`src/rtl/keypad_event_capture.sv`:
```
// Qualifies key presses from the scanner's ASCII decode stream, emits one event per
// press, and buffers events in a 4-deep FIFO with a valid/ready output handshake.
module keypad_event_capture #(
    parameter int STABLE_CYCLES  = 500,
    parameter int RELEASE_CYCLES = 5000,
    parameter int CNT_W          = 16
) (
    input  logic       clk,
    input  logic       reset,
    input  logic [7:0] decode,
    input  logic       out_ready,
    output logic       out_valid,
    output logic [7:0] out_code,
    output logic       key_held,
    output logic       overflow
);

    localparam logic [CNT_W-1:0] STABLE_LIM  = CNT_W'(STABLE_CYCLES);
    localparam logic [CNT_W-1:0] RELEASE_LIM = CNT_W'(RELEASE_CYCLES);
    localparam logic [7:0]       NO_KEY      = 8'h3F;

    typedef enum logic [1:0] {IDLE, QUAL, HELD} state_t;

    function automatic logic is_key(input logic [7:0] c);
        return ((c >= 8'h30) && (c <= 8'h39)) || ((c >= 8'h41) && (c <= 8'h46));
    endfunction

    function automatic logic [CNT_W-1:0] sat_inc(input logic [CNT_W-1:0] v);
        return (v == '1) ? v : v + 1'b1;
    endfunction

    state_t           state;
    logic [7:0]       dec_q;
    logic [7:0]       cand;
    logic [CNT_W-1:0] qcnt;
    logic [CNT_W-1:0] rcnt;
    logic             key_valid;
    logic             push;
    logic             cand_load;

    logic [7:0]       mem [0:3];
    logic [1:0]       wr;
    logic [1:0]       rd;
    logic [2:0]       count;
    logic             pop;
    logic             full;
    logic             do_write;

    assign key_valid = is_key(dec_q);
    assign cand_load = key_valid && ((state == IDLE) || ((state == QUAL) && (dec_q != cand)));
    // A press qualifies on the sample that brings qcnt up to STABLE_CYCLES.
    assign push      = (state == QUAL) && key_valid && (dec_q == cand) &&
                       (sat_inc(qcnt) >= STABLE_LIM);

    always_ff @(posedge clk) begin
        if (cand_load) begin
            cand <= dec_q;
        end
    end

    always_ff @(posedge clk or posedge reset) begin
        if (reset) begin
            state    <= IDLE;
            dec_q    <= NO_KEY;
            qcnt     <= '0;
            rcnt     <= '0;
            key_held <= 1'b0;
        end else begin
            dec_q <= decode;
            case (state)
                IDLE: begin
                    if (key_valid) begin
                        state <= QUAL;
                        qcnt  <= CNT_W'(1);
                    end
                end
                QUAL: begin
                    if (!key_valid) begin
                        state <= IDLE;
                        qcnt  <= '0;
                    end else if (dec_q != cand) begin
                        qcnt <= CNT_W'(1);
                    end else if (push) begin
                        state    <= HELD;
                        key_held <= 1'b1;
                        qcnt     <= '0;
                        rcnt     <= '0;
                    end else begin
                        qcnt <= sat_inc(qcnt);
                    end
                end
                HELD: begin
                    // Any key, even a different one, keeps the press alive.
                    if (key_valid) begin
                        rcnt <= '0;
                    end else if (sat_inc(rcnt) >= RELEASE_LIM) begin
                        state    <= IDLE;
                        key_held <= 1'b0;
                        rcnt     <= '0;
                    end else begin
                        rcnt <= sat_inc(rcnt);
                    end
                end
                default: begin
                    state    <= IDLE;
                    key_held <= 1'b0;
                    qcnt     <= '0;
                    rcnt     <= '0;
                end
            endcase
        end
    end

    assign out_valid = (count != 3'd0);
    assign out_code  = out_valid ? mem[rd] : NO_KEY;
    assign pop       = out_valid && out_ready;
    assign full      = (count == 3'd4);
    // When full, a simultaneous pop frees the slot the write lands in.
    assign do_write  = push && (!full || pop);

    always_ff @(posedge clk) begin
        if (do_write) begin
            mem[wr] <= cand;
        end
    end

    always_ff @(posedge clk or posedge reset) begin
        if (reset) begin
            wr       <= '0;
            rd       <= '0;
            count    <= '0;
            overflow <= 1'b0;
        end else begin
            if (do_write) begin
                wr <= wr + 2'd1;
            end
            if (pop) begin
                rd <= rd + 2'd1;
            end
            if (do_write && !pop) begin
                count <= count + 3'd1;
            end else if (!do_write && pop) begin
                count <= count - 3'd1;
            end
            if (push && full && !pop) begin
                overflow <= 1'b1;
            end
        end
    end

endmodule

```
`config.mk`:
```
export PLATFORM = asap7
export DESIGN_NAME = keypad_event_capture
export DESIGN_NICKNAME = d
export VERILOG_FILES = /design/src/rtl/keypad_event_capture.sv
export SDC_FILE = /design/constraint.sdc
export NUM_CORES = 1
export LEC_CHECK = 0
export BUFFER_PORTS_ARGS = -buffer_cell BUFx2_ASAP7_75t_R
export CORE_MARGIN = 1
export CORE_UTILIZATION = 68
export CORNER = TC
export CTS_BUF_LIST = BUFx4_ASAP7_75t_R
export CTS_CLUSTER_DIAMETER = 50
export DETAILED_ROUTE_END_ITERATION = 12
export PLACE_DENSITY = 0.89
export SETUP_SLACK_MARGIN = 10.0
export SYNTH_ARGS = -nofsm -noshare
export SYNTH_HDL_FRONTEND = slang
export SYNTH_SLANG_ARGS = --single-unit
```
`constraint.sdc`:
```
# times in ps, capacitances in fF
create_clock -name clk -period 830 [get_ports clk]
set_input_delay 41.5 -clock clk [delete_from_list [all_inputs] [get_ports clk]]
set_output_delay 41.5 -clock clk [all_outputs]
set_load 5 [all_outputs]
```
==> run summary, run 1 <==
post-synthesis sequential area ratio -> 44.5%
Syn Inst Count -> 444
DRT M2 WL -> 363 um
Top Metal Used -> M5
Die Wd -> 11.5 um
via count -> 4044
DP Area -> 64.4 sq um
core area -> 86.8 sq um
Max Slew Vio Count -> 0
# setup viols final -> 0
Root Driver -> BUFx4
Fillers -> 433
ANT nets after route -> 0
drt wl/cell -> 1.76 um
final period utilization -> 54.0%
Worst-Skew Late Latency -> 65 ps
fmax -> 2230 MHz
worst rel slew slack -> 49.5%
total wire length -> 1020 um
Worst-path clk slew -> 26 ps
Crit path buffers/inverters -> 3
Post-Syn Area -> 61.2 sq um
Synth area leaders -> DFFASRHQNx1 25%, DFFHQNx1 19%, OA21x2 7.3%
P_leak -> 53.0 nW
pin count of the biggest net entering global routing -> 42
die height -> 11.5 um
top-level I/O count -> 22
Worst-Margin Slew -> 162 ps
status -> complete, no violations
CP top delay family -> flip-flops
setup tns final -> 0 ps
# DRC -> 0
Multi-input gate area -> 29.5 sq um
Initial Util -> 70.5%
dpl ws -> 433 ps
most frequent cells in the layout -> 52 x INVx1, 44 x OA21x2, 43 x NAND2x1
total gr overflow -> 0
ys async rst share -> 50.6%
clock buffer depth -> 2
Num CTS Buffers -> 9
Crit path top cell by count -> INVx1
Iter 0 DRT Violations -> 101
share of cells above drive strength 1 -> 33.9%
required time of the critical path -> 789 ps
layout net count -> 519
TritonCTS clock tree -> built
CP Max Fanout -> 22
# rows -> 34
post-cts resize count -> 0
Setup Fix Bufs, Post-CTS -> 0
clk_skew -> 5.05 ps
Setup Crit Path Kind -> register to output pin
commonest non-fill, non-tap cell in the layout -> INVx1
slowest cell delay on critical path -> 128 ps
Worst Path Arrival -> 407 ps
Avg Inst Size Synth -> 0.138 sq um
Max Cap Violations -> 0
first-pass GRT wire length -> 1730 um
unrepaired setup endpoints after global routing -> false
Pre-antenna DRT Iters -> 4
FF+latch count, synth -> 81
Clock Sinks -> 81
Sequential cell area -> 27.2 sq um
H-tree levels -> 3
min Tclk post-route -> 448 ps
M4 Wirelength -> 88 um
Hold Buf Count CTS -> 16
PwrDens -> 4510 nW/um^2
Yosys top cell by area -> DFFASRHQNx1
Syn. warnings -> 1
CP Cell Sequence -> INVx1 > AO21x1 > OR2x2 > OA211x2 > INVx1 > BUFx2
vias per cell -> 6.96
Cell variety after synth -> 38
count of input and output buffers -> 21
Worst Hold Class -> input port to register
Ant. Diodes -> 0
gp weighted congestion -> 0.548
Tot GR Track Use -> 9.79%
Crit. End Element -> output pin
Setup WS post-layout -> 382 ps
CP Launch Type -> register
Yosys top cell area share -> 25.4%
HPWL Detailed -> 722 um
Tot Pwr -> 0.303 mW
area grow syn2layout -> 9.65%
slowest stage cell, crit path -> DFFASRHQNx1
Max VDD drop -> 1920 uV
vias in the first global route -> 3772
Final Hold Viols -> 0
top_reg_cell synth -> DFFASRHQNx1
post-route cell area -> 67.1 sq um
area of the die -> 132 sq um
routed wire length on M3 -> 549 um
==> synthesized netlist by cell type (2+ instances only) <==
| cell | n |
|---|---|
| NAND3x1 | 3 |
| NOR2x1 | 14 |
| OR4x1 | 7 |
| AND2x2 | 20 |
| NAND2x1 | 43 |
| XNOR2x2 | 14 |
| BUFx4f | 2 |
| DFFHQNx1 | 40 |
| OR5x2 | 2 |
| AND5x1 | 5 |
| DFFASRHQNx1 | 41 |
| AOI21x1 | 3 |
| AND4x1 | 7 |
| AO22x2 | 2 |
| OA211x2 | 13 |
| OR2x2 | 18 |
| OAI21x1 | 9 |
| INVx1 | 52 |
| BUFx2 | 13 |
| AO22x1 | 7 |
| AO32x1 | 8 |
| AO21x1 | 30 |
| OA21x2 | 44 |
| OR3x1 | 11 |
| BUFx3 | 8 |
| BUFx6f | 2 |
| OR5x1 | 3 |
| NOR3x1 | 2 |
| AND3x1 | 12 |
==> state kept, by name, indices dropped and copies added, names as in the netlist <==
signal and cells:
state 2, wr 2, mem 32, dec_q 8, cand 8, key_held 1, rd 2, qcnt 9
overflow 1, rcnt 13, count 3
==> worst register-to-register path, stage by stage, from the launching register on <==
cell and delay [ps]:
DFFASRHQNx1 114, INVx1 34, OR5x1 55, OA21x2 34, OR5x1 95, NAND2x1 34
OA21x2 26
==> cells by family (layout without fill, tap and decap cells) <==
logic type / count (synthesis) / in the layout / synth area share (%)
compound gates: 121 / 121 / 21.2
xor+xnor: 14 / 14 / 3.67
buf+inv: 77 / 106 / 7.27
flops: 81 / 81 / 44.5
other cells: 1 / 41 / 0.0715
simple gates: 150 / 150 / 23.3
==> routing by layer <==
| layer | vias up | global-route usage, % |
|---|---|---|
| M7 | - | 0 |
| M1 | 1601 | - |
| M2 | 2215 | 21.9 |
| M4 | 23 | 2.55 |
| M6 | 0 | 0 |
| M3 | 205 | 20.8 |
| M5 | 0 | 2.46 |
==> stage by stage <==
stage                     utilization (%)  cells  hold WS (ps)
after CTS                            77.3    581          7.97
after global routing                 77.3    581          4.07
after global placement               74.2    549          47.0
final                                77.3    581          8.21
after floorplan                         -    484          31.1
after detailed placement             74.2    549          47.0
==> layout make-up <==
class | instances | area share, %
tap | 68 | 2.96
clock buffer | 10 | 1.52
inverter | 52 | 3.39
tie | 41 | 2.67
timing repair buffer | 38 | 4.15
multi-input combinational | 285 | 44.0
sequential | 81 | 40.5
clock inverter | 6 | 0.804
==> final timing paths <==
kind                       startpoint          end  slack, ps  cells past startpoint
setup / recovery                rd[1]  out_code[1]        382                      6
hold / removal              decode[0]     dec_q[0]          8                      3
setup reg to reg             state[1]    mem[3][3]        428                      6
hold reg to reg              overflow     overflow         56                      1
max in group asynchronous       reset     dec_q[1]        753                      3
min in group asynchronous       reset      rcnt[8]         15                      3
==> power breakdown <==
| group | total (mW) | leakage (nW) | internal [mW] | switching, mW |
|---|---|---|---|---|
| clock | 0.0680 | 1.83 | 0.0254 | 0.0425 |
| sequential | 0.122 | 15.3 | 0.107 | 0.0148 |
| combinational | 0.113 | 35.9 | 0.0582 | 0.0544 |
| total | 0.303 | 53.0 | 0.191 | 0.112 |
(Power assumes the default switching activity.)
==> run 2, diff against run 1 <==
Settings changed: ABC_AREA set to 1, CORE_UTILIZATION 68 to 57, PLACE_DENSITY 0.89 to 0.8.
Clock period 830 ps to 400 ps, I/O delays scaled along.
==> run 2 against run 1 <==
  * Routed wire length increased by 4.1%
  * Utilization is 9.8 points lower
  * Die area is 21% higher
  * Critical endpoint is now mem[3][1]
  * Largest cell class unchanged
  * Largest power group is now combinational logic
==> run summary, run 2 <==
Max VDD drop -> 5510 uV
Cell variety after synth -> 42
vias in the first global route -> 4005
Max Cap Violations -> 0
dpl ws -> 19.3 ps
Setup WS post-layout -> 22.5 ps
slowest stage cell, crit path -> DFFASRHQNx1
most frequent cells in the layout -> 60 x INVx1, 56 x NAND2x1, 56 x BUFx2
most instantiated cells after synthesis -> 60 x INVx1, 57 x NAND2x1, 41 x DFFASRHQNx1, 40 x DFFHQNx1, 38 x OAI21x1
Crit path buffers/inverters -> 3
Crit. End Element -> register
Avg Inst Size Synth -> 0.138 sq um
share of cells above drive strength 1 -> 30.8%
area grow syn2layout -> 17.2%
top_reg_cell synth -> DFFASRHQNx1
clock buffer depth -> 2
post-route cell area -> 75.2 sq um
Top reg by flops -> mem
required time of the critical path -> 454 ps
Setup Crit Path Kind -> register to register
Yosys top cell area share -> 24.2%
fmax -> 2650 MHz
Final Hold Slack -> 15.0 ps
CP Cell Sequence -> BUFx3 > INVx1 > NAND2x1 > XOR2x2 > OAI21x1 > NOR3x1 > OAI21x1 > NOR2x1 > BUFx3 > AND2x4 > NAND2x1 > OA21x2
Num CTS Buffers -> 9
# setup viols final -> 0
CP top delay family -> simple AND/OR/NAND/NOR gates
R2R Path End -> mem[3][1]
FF+latch count, synth -> 81
die height -> 12.6 um
Clock Sinks -> 81
Reg2Reg Depth -> 12
post-synthesis sequential area ratio -> 42.4%
Worst-path clk slew -> 28 ps
total wire length -> 1060 um
vias per cell -> 6.37
Final Hold Viols -> 0
PwrDens -> 8560 nW/um^2
ANT nets after route -> 0
status -> complete, no violations
pin count of the biggest net entering global routing -> 23
Die Wd -> 12.6 um
H-tree levels -> 3
reg2reg start -> qcnt[2]
gp weighted congestion -> 0.536
hold_sp -> out_ready
commonest non-fill, non-tap cell in the layout -> INVx1
Tot GR Track Use -> 8.43%
Worst-Margin Slew -> 210 ps
clk_skew -> 5.43 ps
top-count cell post-synth -> INVx1
setup tns final -> 0 ps
total gr overflow -> 0
Worst-Skew Late Latency -> 66 ps
min Tclk post-route -> 378 ps
TritonCTS clock tree -> built
top flop regs -> mem: 32 flops, rcnt: 13 flops, qcnt: 9 flops
final period utilization -> 94.4%
DP Area -> 69.6 sq um
Worst Hold Class -> input port to register
ys async rst share -> 50.6%
R2R setup slack -> 22 ps
Pre-antenna DRT Iters -> 3
Worst Path Arrival -> 431 ps
P_leak -> 61.3 nW
Initial Util -> 57.6%
via count -> 4216
area of the die -> 159 sq um
number of flip-flops in the largest register -> 32
CP Launch Type -> register
first-pass GRT wire length -> 1780 um
Iter 0 DRT Violations -> 106
slowest cell delay on critical path -> 79 ps
layout net count -> 590
# rows -> 39
Ant. Diodes -> 0
Hold Path Stages -> 5
Max Slew Vio Count -> 0
Worst Hold End -> count[2]
count of input and output buffers -> 21
worst rel slew slack -> 34.4%
Yosys top cell by area -> DFFASRHQNx1
Root Driver -> BUFx4
top-level I/O count -> 22
core area -> 111 sq um
Synth area leaders -> DFFASRHQNx1 24%, DFFHQNx1 18%, NAND2x1 7.8%
drt wl/cell -> 1.60 um
CP Max Fanout -> 10
Syn. warnings -> 1
Fillers -> 548
unrepaired setup endpoints after global routing -> false
# DRC -> 0
Syn Inst Count -> 464
Post-Syn Area -> 64.2 sq um
HPWL Detailed -> 777 um
## run 2: worst max-delay path by stage
stage	startpoint	endpoint	slack, ps	cells after the start
6_report	qcnt[2]	mem[3][1]	22	12
5_1_grt	qcnt[2]	mem[3][1]	10	12
4_1_cts	dec_q[1]	mem[1][1]	15	12
3_5_place_dp	qcnt[4]	mem[3][1]	19	13
3_3_place_gp	dec_q[2]	mem[1][3]	23	11
2_1_floorplan	qcnt[0]	mem[1][5]	32	13
## run 2: per-layer routing
| layer | track usage [%] | vias up | routed length, um |
|---|---|---|---|
| M1 | - | 1686 | - |
| M2 | 19.6 | 2341 | 427 |
| M3 | 17.1 | 169 | 538 |
| M4 | 2.20 | 20 | 77 |
| M5 | 2.40 | 0 | 19 |
| M6 | 0 | 0 | 0 |
| M7 | 0 | - | 0 |
## run 2: through the flow
stage                     total power, mW  utilization [%]  cells
after global placement              0.494             62.5    604
final                               0.644             67.5    662
after global routing                0.667             67.5    662
after detailed placement            0.496             62.5    604
after CTS                           0.647             66.7    653
after floorplan                     0.456                -    504
## run 2: report_power, final
group	switching (mW)	total [mW]	internal [mW]
combinational	0.144	0.253	0.109
sequential	0.0186	0.240	0.222
clock	0.0985	0.151	0.0524
## run 2: final cells by class
type / instances / area [sq um] / share of cell area (%)
tie cells: 41 / 1.79 / 2.38
clock buffers: 9 / 0.919 / 1.22
flip-flops and latches: 81 / 27.2 / 36.2
clock inverters: 7 / 1.33 / 1.76
repair buffers: 75 / 5.80 / 7.71
multi-input cells: 302 / 32.7 / 43.4
inverters: 69 / 3.22 / 4.28
well taps: 78 / 2.27 / 3.02
## run 2: timing repair
| action | 4_1_cts | 5_1_grt |
|---|---|---|
| hold buffers | 33 | 2 |
| hold endpoints to repair | 11 | 2 |
| setup buffers | 0 | 6 |
| endpoints found under the setup margin | 0 | 35 |
| gates resized for setup | 0 | 4 |
## run 2: cells by family (layout without fill, tap and decap cells)
| family | Yosys count | in the layout | synth area share, % |
|---|---|---|---|
| simple gates | 154 | 155 | 23.5 |
| compound gates | 121 | 121 | 20.5 |
| other cells | 1 | 41 | 0.0681 |
| buf+inv | 81 | 160 | 7.08 |
| xor+xnor | 26 | 26 | 6.52 |
| flops | 81 | 81 | 42.4 |
## run 2: worst register-to-register path, delay by kind of cell (launching register included)
kind	cells	stage delay [ps]
compound gates	3	78
xor+xnor	1	31
buf+inv	3	77
flops	1	79
simple gates	5	102
==> run 3, diff against run 2 <==
Settings changed: CELL_PAD_IN_SITES_DETAIL_PLACEMENT set to 1, CELL_PAD_IN_SITES_GLOBAL_PLACEMENT set to 1, CORE_UTILIZATION 57 to 46, PLACE_DENSITY 0.8 to unset, PLACE_DENSITY_LB_ADDON set to 0.1.
==> run 3 against run 2 <==
  * Global-route usage fell by 0.50 points
  * Worst hold slack got worse by 9.6 ps
  * Power fell by 2.2%
  * Critical path depth rose by 1
  * Sequential cell count did not move
  * Final area fell by 0.76%
  * Highest routed layer unchanged
==> run summary, run 3 (synthesis gave the netlist of run 2 again) <==
top flop regs -> mem: 32 flops, rcnt: 13 flops, qcnt: 9 flops
top-level I/O count -> 22
# DRC -> 0
Worst Hold Class -> input port to register
number of flip-flops in the largest register -> 32
Root Driver -> BUFx4
ANT nets after route -> 0
vias per cell -> 6.26
commonest non-fill, non-tap cell in the layout -> INVx1
Worst Setup SP -> qcnt[2]
CP Max Fanout -> 10
gp weighted congestion -> 0.512
most frequent cells in the layout -> 59 x INVx1, 57 x NAND2x1, 53 x BUFx2
slowest cell delay on critical path -> 73 ps
Worst-path clk slew -> 27 ps
worst rel slew slack -> 36.9%
HPWL Detailed -> 871 um
area grow syn2layout -> 16.3%
# setup viols final -> 0
Iter 0 DRT Violations -> 56
Tot GR Track Use -> 7.93%
slowest stage cell, crit path -> DFFASRHQNx1
reg2reg start -> qcnt[2]
P_leak -> 61.4 nW
setup tns final -> 0 ps
clock buffer depth -> 2
Crit path top cell by count -> NOR2x1
R2R setup slack -> 32 ps
first-pass GRT wire length -> 1970 um
die height -> 13.8 um
required time of the critical path -> 447 ps
Tot Pwr -> 0.630 mW
Worst-Margin Slew -> 202 ps
share of cells above drive strength 1 -> 30.7%
clk_skew -> 4.96 ps
Final Hold Viols -> 0
core area -> 137 sq um
CP Launch Type -> register
Die Wd -> 13.8 um
total wire length -> 1190 um
Max Slew Vio Count -> 0
Ant. Diodes -> 0
Top reg by flops -> mem
unrepaired setup endpoints after global routing -> false
Clock Sinks -> 81
post-cts resize count -> 0
TritonCTS clock tree -> built
Post-Place Cells -> 615
Post-Layout Cell Count -> 672
Setup WS post-layout -> 32.1 ps
drt wl/cell -> 1.76 um
count of input and output buffers -> 21
vias in the first global route -> 4216
crit path to -> key_held
Fillers -> 976
Pre-antenna DRT Iters -> 3
Max Cap Violations -> 0
# rows -> 43
via count -> 4204
min Tclk post-route -> 368 ps
Worst Path Arrival -> 414 ps
Crit. End Element -> register
R2R Path End -> key_held
layout net count -> 592
area of the die -> 191 sq um
Max VDD drop -> 3790 uV
total gr overflow -> 0
Setup Crit Path Kind -> register to register
H-tree levels -> 3
Num CTS Buffers -> 9
final period utilization -> 92.0%
PwrDens -> 8440 nW/um^2
fmax -> 2720 MHz
status -> complete, no violations
dpl ws -> 10.1 ps
Initial Util -> 47.0%
Worst-Skew Late Latency -> 65 ps
CP Cell Sequence -> NOR2x1 > NAND2x2 > NOR3x1 > NOR2x1 > NAND2x1 > NOR3x1 > OAI21x1 > BUFx3 > NAND2x2 > INVx3 > NOR2x1 > AO21x1 > NAND2x1
pin count of the biggest net entering global routing -> 42
Reg2Reg Depth -> 13
run 3: worst min-delay path by stage:
stage / from / end / depth (start not counted)
2_1_floorplan: decode[0] / dec_q[0] / 0
3_3_place_gp: decode[7] / dec_q[7] / 1
3_5_place_dp: decode[0] / dec_q[0] / 1
4_1_cts: decode[3] / dec_q[3] / 4
5_1_grt: decode[2] / dec_q[2] / 4
6_report: decode[0] / dec_q[0] / 4
run 3: repair_timing:
action | 4_1_cts | 5_1_grt
setup buffers | 2 | 7
hold buffers | 27 | 5
hold endpoints to repair | 39 | 5
endpoints found under the setup margin | 3 | 8
pin swaps | 1 | 1
run 3: worst max-delay path, delay by kind of cell, from the launching register on:
kind	cells	cell delay (ps)
flip-flops	1	73
buffers and inverters	2	54
AND/OR/NAND/NOR	9	172
AO/OA/AOI/OAI	2	49
run 3: final cells by class:
type	count	area, sq um	share of cell area, %
Clock buffer	9	0.919	1.23
Clock inverter	7	0.481	0.644
Inverter	69	3.24	4.34
Multi-Input combinational cell	301	32.4	43.4
Sequential cell	81	27.2	36.4
Tap cell	86	2.51	3.36
Tie cell	41	1.79	2.40
Timing Repair Buffer	78	6.11	8.18
run 3: metal layers:
metal	vias to the layer above	routed length, um	GRT usage [%]	part of all wire (%)
M5	0	38	2.99	3.2
M4	32	44	1.57	3.7
M2	2368	452	16.1	38
M3	115	650	17.7	55
M7	-	0	0	0
M6	0	0	0	0
M1	1689	-	-	-
run 3: stage by stage:
step / cell area [sq um] / util, % / hold slack [ps]
detailed placement: 70.1 / 51.3 / 25.5
global route: 74.7 / 54.6 / 1.45
floorplan: 66.0 / - / 9.62
CTS: 73.7 / 53.9 / 0.398
global placement: 70.1 / 51.3 / 25.5
finish: 74.7 / 54.6 / 5.42
run 3: where the power goes:
part           internal (mW)  switching [mW]  leakage (nW)
registers              0.222          0.0183          15.1
logic                  0.109           0.147          44.8
clock network         0.0467          0.0867          1.56
total                  0.378           0.252          61.4
